===== config.mk =====
export PLATFORM = ihp-sg13g2
export DESIGN_NAME = io_out_seq
export DESIGN_NICKNAME = d
export VERILOG_FILES = /design/src/rtl/io_out_seq.sv
export SDC_FILE = /design/constraint.sdc
export NUM_CORES = 1
export LEC_CHECK = 0
export BUFFER_PORTS_ARGS = -buffer_cell sg13g2_buf_1
export CAP_MARGIN = 5
export CELL_PAD_IN_SITES_DETAIL_PLACEMENT = 1
export CELL_PAD_IN_SITES_GLOBAL_PLACEMENT = 2
export CORE_UTILIZATION = 36
export DETAILED_ROUTE_END_ITERATION = 6
export PLACE_DENSITY = 0.81
export SETUP_SLACK_MARGIN = 0.2
export SYNTH_ARGS = -nofsm -noshare
export SYNTH_HDL_FRONTEND = slang
export SYNTH_SLANG_ARGS = --single-unit

===== constraint.sdc =====
create_clock -name clk -period 1.38 [get_ports clk]
set_input_delay 0.138 -clock clk [delete_from_list [all_inputs] [get_ports clk]]
set_output_delay 0.138 -clock clk [all_outputs]
set_load 0.02 [all_outputs]

===== src/rtl/io_out_seq.sv =====
// io_out_seq: output digit sequencer on the I/O side of the arithmetic unit.
// It orders one 3- or 4-bit left shift of register C per digit and collects the
// bits leaving the C sign position, MSB first. Each assembled digit goes to the
// output device through a valid/ready handshake. When the operation ends, or
// fails, it reports to the operation control with a done pulse and a sticky
// error flag.
module io_out_seq #(
  parameter int TIMEOUT    = 15,
  parameter int MAX_DIGITS = 10
) (
  input  logic       clk,
  input  logic       resetn,
  input  logic       start_from_op,
  input  logic [3:0] digit_count_from_op,
  input  logic       mode_4bit_from_op,
  input  logic       abort_from_pu,
  output logic       order_io_to_ac,
  output logic       shift_3_bit_to_ac,
  output logic       shift_4_bit_to_ac,
  input  logic       do_left_shift_c_from_ac,
  input  logic       output_sign_from_ac,
  input  logic       ac_answer_from_ac,
  output logic [3:0] digit_to_dev,
  output logic       digit_valid_to_dev,
  input  logic       dev_ready_from_dev,
  output logic       busy_to_op,
  output logic       done_to_op,
  output logic       error_to_op
);

  localparam int              TW        = $clog2(TIMEOUT + 1);
  localparam logic [TW-1:0]   TIMEOUT_V = TW'(TIMEOUT);
  localparam logic [3:0]      MAX_V     = 4'(MAX_DIGITS);

  typedef enum logic [2:0] {
    S_IDLE,
    S_ORDER,
    S_WAIT,
    S_PRESENT,
    S_DONE
  } state_t;

  state_t          state;
  logic [3:0]      cnt;
  logic            mode;
  logic [3:0]      sr;
  logic [2:0]      bitcnt;
  logic [TW-1:0]   timer;
  logic            error_q;
  logic [3:0]      digit_q;

  logic [3:0]      sr_shift;
  logic [2:0]      bitcnt_shift;
  logic [TW-1:0]   timer_inc;
  logic [2:0]      bits_needed;
  logic            count_ok;

  // Shift register and bit counter as they will be after this edge's shift,
  // so a shift and an answer in the same cycle compare the updated count.
  always_comb begin
    // NOTE: every combinational output gets a default first, otherwise paths
    // that skip an assignment infer a latch.
    sr_shift     = sr;
    bitcnt_shift = bitcnt;
    if (do_left_shift_c_from_ac) begin
      sr_shift = {sr[2:0], output_sign_from_ac};
      if (bitcnt != 3'd7) bitcnt_shift = bitcnt + 3'd1;
    end
  end

  assign timer_inc   = timer + TW'(1);
  assign bits_needed = mode ? 3'd4 : 3'd3;
  assign count_ok    = (digit_count_from_op != 4'd0) && (digit_count_from_op <= MAX_V);

  // Sequencer: the single FSM with its per-operation and per-digit registers.
  always_ff @(posedge clk or negedge resetn) begin
    if (!resetn) begin
      // NOTE: sequential state uses non-blocking assignments only, so every
      // register samples pre-edge values regardless of statement order.
      state   <= S_IDLE;
      cnt     <= 4'd0;
      mode    <= 1'b0;
      sr      <= 4'd0;
      bitcnt  <= 3'd0;
      timer   <= '0;
      error_q <= 1'b0;
      digit_q <= 4'd0;
    end else if (abort_from_pu) begin
      state <= S_IDLE;
    end else begin
      case (state)
        S_IDLE: begin
          if (start_from_op) begin
            if (count_ok) begin
              cnt     <= digit_count_from_op;
              mode    <= mode_4bit_from_op;
              error_q <= 1'b0;
              state   <= S_ORDER;
            end else begin
              error_q <= 1'b1;
              state   <= S_DONE;
            end
          end
        end
        S_ORDER: begin
          sr     <= 4'd0;
          bitcnt <= 3'd0;
          timer  <= '0;
          state  <= S_WAIT;
        end
        S_WAIT: begin
          sr     <= sr_shift;
          bitcnt <= bitcnt_shift;
          timer  <= timer_inc;
          if (ac_answer_from_ac) begin
            if (bitcnt_shift == bits_needed) begin
              digit_q <= mode ? sr_shift : {1'b0, sr_shift[2:0]};
              state   <= S_PRESENT;
            end else begin
              error_q <= 1'b1;
              state   <= S_DONE;
            end
          end else if (timer_inc == TIMEOUT_V) begin
            error_q <= 1'b1;
            state   <= S_DONE;
          end
        end
        S_PRESENT: begin
          if (dev_ready_from_dev) begin
            if (cnt == 4'd1) begin
              state <= S_DONE;
            end else begin
              cnt   <= cnt - 4'd1;
              state <= S_ORDER;
            end
          end
        end
        S_DONE:  state <= S_IDLE;
        default: state <= S_IDLE;
      endcase
    end
  end

  // Outputs decoded from the state register and held registers only.
  assign order_io_to_ac     = (state == S_ORDER);
  assign shift_3_bit_to_ac  = ((state == S_ORDER) || (state == S_WAIT)) && !mode;
  assign shift_4_bit_to_ac  = ((state == S_ORDER) || (state == S_WAIT)) && mode;
  assign digit_valid_to_dev = (state == S_PRESENT);
  assign digit_to_dev       = digit_q;
  assign busy_to_op         = (state != S_IDLE);
  assign done_to_op         = (state == S_DONE);
  assign error_to_op        = error_q;

endmodule


* Word level (Yosys, flattened, before mapping)
Cells that the tools add are included.
Storage, ports and cells: register bits 24, input bits 13, logic and storage cells 75, output and inout bits 11
Operators by class: reductions and logical operators 17, mux-type cells 28, $lt $le $gt $ge 1, equal/unequal tests 17, bitwise operators 1, add/sub/neg operators 3
Operators by type and width (number):
- 2-to-1 mux 3 bit | 11
- 2-to-1 mux 4 bit | 6
- one-hot mux 4 bit (2 select lines) | 3
- inequality test 3 bit, second input constant | 4
- one-hot mux 3 bit (4 select lines) | 1
- AND reduction 4 bit | 2
- equality test 3 x 2 -> 1 bit, second input constant | 2
- inequality test 2 bit, second input constant | 3
- one-hot mux 3 bit (2 select lines) | 1
- AND reduction 6 bit | 1
- nonzero test 2 bit | 3
- 2-to-1 mux 1 bit | 5
- AND reduction 5 bit | 1
- adder 4 x 1 -> 4 bit, second input constant | 1
- equality test 4 x 1 -> 1 bit, second input constant | 1
- equality test 4 bit, second input constant | 1
- <= comparator 4 bit, second input constant | 1
- inequality test 4 bit, second input constant | 1
- nonzero test 4 bit | 1
- subtractor 4 x 1 -> 4 bit, second input constant | 1
- adder 3 x 1 -> 3 bit, second input constant | 1
- equality test 3 x 1 -> 1 bit, second input constant | 1
- equality test 3 bit | 1
- equality test 3 bit, second input constant | 1
- other kinds (11) | 13

* Depth between registers and ports, before layout
Gate-level depths: netlist of run 1.
depth after elaboration 8, gate-level depth with buffers 7, mapped depth without buffers 5

* Worst setup path before layout of run 1
OpenSTA, ideal clock, no wires.
kind flip-flop to flip-flop, from reg state[2], to reg cnt[0], path slack 0.238 ns, cell stages (with the launch flop) 6, buffers on the path 0, setup time 0.116 ns, arrival time 1.026 ns, clock period less this slack 1.142 ns, data required time 1.264 ns, cells stage by stage dfrbpq_1 nand3b_1 inv_4 a221oi_1 and4_1 or3_1
Between the ends: longest elaborated chain between the ends 3, elaborated cells between the ends (all ways) 9, classes of those cells eq/ne: 5; mux: 1; reduce/logical: 3
Ends and longest elaborated chain:
- start: declaration | RTL line 43 | state_t state;
- start signal: assignment | RTL line 80 | state <= S_IDLE;
- start signal: assignment | RTL line 89 | state <= S_IDLE;
- start signal: assignment | RTL line 98 | state <= S_ORDER;
- equality test 3 x 2 -> 1 bit *
- named net digit_valid_to_dev | RTL line 24 | output logic digit_valid_to_dev,
- inequality test 2 bit (no line), or another cell as far along
- AND reduction 6 bit (no line)
- end signal: assignment | RTL line 95 | cnt <= digit_count_from_op;
- end signal: assignment | RTL line 133 | cnt <= cnt - 4'd1;
- end: declaration | RTL line 44 | logic [3:0] cnt;
Mark *: on every way through the listed nets, which the timed path passes. The rest lies on a longest branch. A chain may end at the register's enable or synchronous reset.

* Final worst setup path of run 1
from reg state[2], to reg cnt[3]
Between the ends: longest elaborated chain between the ends 3, elaborated cells between the ends (all ways) 9, classes of those cells eq/ne: 5; mux: 1; reduce/logical: 3
Ends and longest elaborated chain:
- equality test 3 x 2 -> 1 bit / logical NOT 3 bit (equally long branches) | RTL line 91 | case (state)
- inequality test 2 bit (no line), or another cell as far along
- AND reduction 6 bit (no line)
Parallel ways exist; a longest one is shown, timed or not.

==> flow_summary_export.csv, run 1 <==
group,metric,value,unit
run_status,status,"completed",
floorplan,dieArea,0.01410,sq mm
yosys,ys_seq_area_frac,0.4659,
floorplan,coreArea,0.006592,sq mm
yosys,synth_top_cell_area_share,0.4659,
timing,worst_slack,0.2829,ns
routing,vias,1311,
yosys,synth_comb_area_leader,"simple AND/OR/NAND/NOR gates",
min_path,min_from,"abort_from_pu",
min_path,worstHoldPathType,"in -> reg",
yosys,synth_area,0.002524,sq mm
yosys,synth_largest_area_cell,"dfrbpq_1",
clock_network,clkTransAtPathRegs,0.04,ns
floorplan,taps,0,
timing,clock.fmax,911.5,MHz
critical_path,reg2regPathDepth,7,
yosys,synth-warning-count,1,
floorplan,pin_count,24,
grt,grt-ovfl-total,0,
flow_run,maxCapViolations,0,
critical_path,arrival,1.17,ns
yosys,synth_area_leaders,"dfrbpq_1 47%, a21oi_1 7.2%, nand2_1 5.5%",
clock_network,cts_root_buffer,"buf_4",
floorplan,initial_utilization,0.3829,
placed_design,preCtsSetupSlack,0.07225,ns
yosys,synth-xor-area-share,0.01725,
grt,grt_pass1_vias,1367,
final_layout,utilization,0.4374,
final_layout,register_area,0.001183,sq mm
critical_path,path_class,"reg -> reg",
floorplan,die_w,118.7,microns
placed_design,gp_congestion,0.4681,
timing,skew,0.002356,ns
final_layout,area_growth,14.23,%
final_layout,num-nets-final,223,
clock_network,cts_htree_levels,2,
clock_network,cts.sinks,24,
timing,min_period,1.097,ns
critical_path,r2r_start,"state[2]",
timing,drv_fanout,0,
pwr,powerDensity,724.8,mW/mm^2
timing,rsz0062_at_grt,"false",
routing,wl_per_cell,25.32,microns
yosys,synthSimpleGateAreaFrac,0.2768,
grt,antenna_found_initial,0,
timing,finalCritPeriodShare,0.7950,
routing,drc_errors,0,
yosys,ys_ff_latch,24,
grt,grt_start_max_net_pins,9,
placed_design,place_hpwl,4.121,mm
routing,drtIter0Drc,75,
clock_network,cts_tree,"done",
clock_network,cts_inserted_buffers,5,
pwr,power,0.002090,W
routing,drt_wl_total,5.267,mm
routing,wl_metal3,2.389,mm
routing,routed-wl-metal4,48,microns
final_layout,num_antenna_cells,0,
critical_path,worst_setup_path_start_kind,"flip-flop",
critical_path,cp-end-kind,"flip-flop",
final_layout,drive_gt1_frac,0.1298,
clock_network,clockBufferDepth,2,
yosys,ys_types,29,
floorplan,die_h,118.7,microns
pwr,power.leakage,222.1,nW
clock_network,clock_latency,0.19,ns
timing,fin_setup_tns,0,ns
routing,firstDrtPassIters,5,
timing,finalSetupViolCount,0,
critical_path,cp_data_required_time,1.45,ns
critical_path,path_max_fanout,8,
final_layout,nFillCells,485,
routing,viasPerCell,6.303,
critical_path,rr_endpoint,"cnt[3]",
timing,slew_viol_final,0,
critical_path,ff2ff_setup_slack,0.28,ns
clock_network,holdBufCountCts,0,
grt,grt_pass1_wl,8.654,mm
min_path,whs_endpoint,"state[2]",
routing,wl_metal2,2.829,mm
timing,max_slew_margin,0.8989,
timing,hold_ws,0.09949,ns
yosys,synthMuxAreaShare,0.02876,
yosys,netlist_instances,167,
yosys,synth_compound_area_frac,0.1546,
yosys,synth_nets,180,
yosys,avgSynthCellArea,15.11,sq um
placed_design,port_buffers,23,
floorplan,row_count,21,
grt,grt_usage,0.05439,
pwr,ir_drop,2.911,mV
timing,hold_viol_final,0,
routing,ant_nets,0,
timing,worst_pin_slew,0.2536,ns
min_path,whs_path_depth,2,
final_layout,multi_input_area,0.001237,sq mm
## final cells by class
cell class | count | share of cell area
inverters | 14 | 0.02832
multi-input cells | 125 | 0.4292
flip-flops and latches | 24 | 0.4103
repair buffers | 40 | 0.1070
clock buffers | 5 | 0.02517
## metal layers
metal | GRT usage | part of all wire
Metal2 | 0.1405 | 0.54
Metal3 | 0.08393 | 0.45
Metal4 | 0 | 0.0091
Metal5 | 0 | 0
## through the flow
stage	cells	instance area, sq um
after global routing	208	2883
after global placement	194	2687
after detailed placement	194	2687
final	208	2883
after floorplan	167	2524
after CTS	204	2805
## flip-flops by register name, summed over array words and instances (netlist names)
name	count
mode	1
cnt	4
bitcnt	3
timer	4
digit_to_dev	4
sr	4
error_to_op	1
state	3
## logic make-up (layout without fill, tap and decap cells)
group / after synthesis / in the layout
flops: 24 / 24
buf+inv: 18 / 59
compound gates: 40 / 40
xor+xnor: 3 / 3
mux: 4 / 4
simple gates: 78 / 78
## synth_stat cells
master / count
or3_1: 2
mux2_1: 4
and2_1: 5
nand2_1: 19
nor2_1: 12
buf_8: 2
o21ai_1: 13
a22oi_1: 1
nor2b_2: 1
inv_4: 1
nand3_1: 9
nand2b_1: 1
buf_1: 2
xnor2_1: 1
and4_1: 1
a221oi_1: 2
xor2_1: 2
a21oi_1: 20
inv_1: 13
nand3b_1: 3
and3_1: 2
dfrbpq_1: 24
or2_1: 4
nor4_1: 2
nand4_1: 3
nor2b_1: 4
nor3_1: 8
a21o_1: 4
nor2_2: 2
## report_power, final
| part | switching (W) | total [W] | internal [W] |
|---|---|---|---|
| Sequential | 0.000119 | 0.00130 | 0.00118 |
| Clock | 0.000150 | 0.000284 | 0.000134 |
| Combinational | 0.000298 | 0.000509 | 0.000212 |
| Total | 0.000568 | 0.00209 | 0.00152 |
## worst max-delay path by stage
stage | depth (start not counted) | slack, ns | endpoint | from
floorplan | 5 | 0.24 | cnt[0] | state[2]
CTS | 5 | 0.19 | sr[3] | state[1]
global route | 7 | 0.19 | cnt[3] | state[2]
global placement | 6 | 0.15 | cnt[0] | digit_count_from_op[1]
detailed placement | 6 | 0.07 | cnt[0] | digit_count_from_op[2]
finish | 7 | 0.28 | cnt[3] | state[2]
## layout by cell type, fill, tap and decap left out, drive strengths merged
cell / n
or3: 2
xor2: 2
nand2: 19
or2: 4
a21o: 4
nand2b: 1
a22oi: 1
nor2b: 5
a21oi: 20
and4: 1
dfrbpq: 24
o21ai: 13
and2: 5
mux2: 4
nand3b: 3
and3: 2
nand3: 9
nor3: 8
xnor2: 1
inv: 14
nor4: 2
a221oi: 2
buf: 45
nor2: 14
nand4: 3
## worst max-delay path: stages, from the launching register on
cell	delay [ns]
dfrbpq_2	0.22
nand3b_1	0.21
buf_1	0.11
buf_1	0.10
nor2_1	0.09
nand3b_1	0.10
o21ai_1	0.06
a21oi_1	0.08
## repair_timing
| action | 4_1_cts | 5_1_grt |
|---|---|---|
| setup buffers | 5 | 4 |
| gates resized for setup | 0 | 16 |
| pin swaps | 1 | 1 |
| setup endpoints to repair | 8 | 22 |
| cloned | 0 | 0 |
Power figures use the tool's default switching activity.
==> run 2: changes to the inputs <==
--- a/config.mk
+++ b/config.mk
@@ -9,9 +9,9 @@
 export CAP_MARGIN = 5
 export CELL_PAD_IN_SITES_DETAIL_PLACEMENT = 1
 export CELL_PAD_IN_SITES_GLOBAL_PLACEMENT = 2
-export CORE_UTILIZATION = 36
+export CORE_UTILIZATION = 33
 export DETAILED_ROUTE_END_ITERATION = 6
-export PLACE_DENSITY = 0.81
+export PLACE_DENSITY = 0.78
 export SETUP_SLACK_MARGIN = 0.2
 export SYNTH_ARGS = -nofsm -noshare
 export SYNTH_HDL_FRONTEND = slang
==> constraint.sdc (replaced) <==
create_clock -name clk -period 0.9 [get_ports clk]
set_input_delay 0.09 -clock clk [delete_from_list [all_inputs] [get_ports clk]]
set_output_delay 0.09 -clock clk [all_outputs]
set_load 0.02 [all_outputs]
==> flow_summary_export.csv, run 2 (same netlist as run 1, synthesis figures left out) <==
group,metric,value,unit
critical_path,cp-end-kind,"flip-flop",
placed_design,preCtsSetupSlack,-0.2133,ns
pwr,powerDensity,1038,mW/mm^2
routing,drt_wl_total,6.569,mm
pwr,power.leakage,220.1,nW
routing,firstDrtPassIters,4,
clock_network,clockBufferDepth,2,
routing,drc_errors,0,
critical_path,arrival,1.13,ns
timing,worst_slack,-0.1527,ns
routing,viasPerCell,5.752,
floorplan,taps,0,
timing,worst_pin_slew,0.1863,ns
timing,clock.fmax,949.9,MHz
min_path,worstHoldPathType,"in -> reg",
run_status,status,"finished with violations",
routing,ant_nets,0,
clock_network,clock_latency,0.20,ns
grt,grt_usage,0.05985,
final_layout,nFillCells,528,
grt,grt_start_max_net_pins,9,
placed_design,place_hpwl,4.881,mm
clock_network,cts_htree_levels,2,
floorplan,row_count,22,
final_layout,multi_input_area,0.001357,sq mm
placed_design,port_buffers,23,
clock_network,cts_tree,"done",
grt,grt_pass1_vias,1605,
grt,grt_pass1_wl,10.26,mm
timing,finalCritPeriodShare,1.170,
critical_path,path_max_fanout,5,
grt,grt-ovfl-total,0,
final_layout,stdcell_count,266,
timing,drv_fanout,0,
floorplan,pin_count,24,
final_layout,num-nets-final,278,
final_layout,final_common_cell,"buf_1",
grt,antenna_found_initial,0,
floorplan,dieArea,0.01499,sq mm
timing,finalSetupViolCount,30,
final_layout,final_cell_mix,"71 x buf_1, 19 x buf_2, 18 x dfrbpq_1",
clock_network,clkTransAtPathRegs,0.05,ns
timing,rsz0062_at_grt,"true",
flow_run,maxCapViolations,0,
final_layout,num_antenna_cells,0,
critical_path,reg2regPathDepth,6,
timing,skew,0.005613,ns
critical_path,cp_slowest_cell,"dfrbpq_2",
placed_design,gp_congestion,0.4927,
floorplan,initial_utilization,0.3493,
floorplan,coreArea,0.007225,sq mm
timing,min_period,1.053,ns
critical_path,worst_setup_path_start_kind,"flip-flop",
routing,wl_per_cell,24.70,microns
pwr,ir_drop,8.644,mV
timing,hold_viol_final,0,
final_layout,area_growth,41.41,%
critical_path,critPathMaxStageDelay,0.21,ns
routing,vias,1530,
min_path,whs_path_depth,3,
critical_path,path_cells,"nor2b_2 -> or2_1 -> a221oi_1 -> buf_2 -> and4_1 -> or3_1",
clock_network,cts_inserted_buffers,5,
clock_network,cts.sinks,24,
floorplan,die_w,122.5,microns
routing,drtIter0Drc,49,
run_status,violations,"negative setup slack",
critical_path,path_class,"reg -> reg",
timing,slew_viol_final,0,
timing,max_slew_margin,0.9257,
final_layout,drive_gt1_frac,0.2782,
final_layout,register_area,0.001187,sq mm
floorplan,die_h,122.5,microns
clock_network,cts_root_buffer,"buf_4",
critical_path,cp_data_required_time,0.98,ns
placed_design,placed_cells,245,
clock_network,holdBufCountCts,0,
[run 2: cell type report]
type | instances | share of cell area
inverter | 14 | 0.02389
clock buffer | 8 | 0.02644
sequential | 24 | 0.3325
timing repair buffer | 95 | 0.2369
multi-input combinational | 125 | 0.3803
[run 2: final timing paths]
| check | start | endpoint | slack, ns |
|---|---|---|---|
| min in group asynchronous | resetn | bitcnt[0] | 0.20 |
| max in group asynchronous | resetn | sr[2] | 0.49 |
| worst max register to register | state[1] | cnt[0] | -0.15 |
| worst min-delay path | mode_4bit_from_op | mode | 0.07 |
| worst min register to register | sr[2] | sr[3] | 0.30 |
| worst max-delay path | state[1] | cnt[0] | -0.15 |
[run 2: power breakdown]
group	switching [W]	internal, W
Sequential	0.000133	0.00181
Clock	0.000253	0.000243
Combinational	0.000693	0.000575
Total	0.00108	0.00263
[run 2: critical path: cells and delay by family, from the launching register on]
kind,cells,cell delay (ns)
AOI/OAI and AO/OA,1,0.08
and+or+nand+nor,4,0.50
buffers and inverters,1,0.14
DFF,1,0.21
[run 2: per-layer routing]
layer | vias up | routed length (microns) | part of all wire | GRT usage
Metal1 | 800 | - | - | -
Metal4 | 0 | 102 | 0.016 | 0
Metal5 | - | 0 | 0 | 0
Metal2 | 712 | 4072 | 0.62 | 0.1728
Metal3 | 18 | 2393 | 0.36 | 0.07906
[run 2: through the flow]
stage	power, W	util	instance area, sq um	hold slack (ns)	TNS [ns]
after floorplan	0.002500	-	2573	0.1457	-1.047
after global placement	0.002849	0.4297	3104	0.2568	-1.844
after detailed placement	0.002924	0.4297	3104	0.2715	-2.574
after CTS	0.003593	0.4779	3453	0.06241	-1.666
after global routing	0.003913	0.4940	3569	0.06188	-4.253
final	0.003705	0.4940	3569	0.06657	-2.278
[run 2: what timing repair did]
| action | 4_1_cts | 5_1_grt |
|---|---|---|
| endpoints found under the setup margin | 30 | 30 |
| setup buffers | 10 | 3 |
| resized for setup | 39 | 15 |
| pin swaps | 14 | 5 |
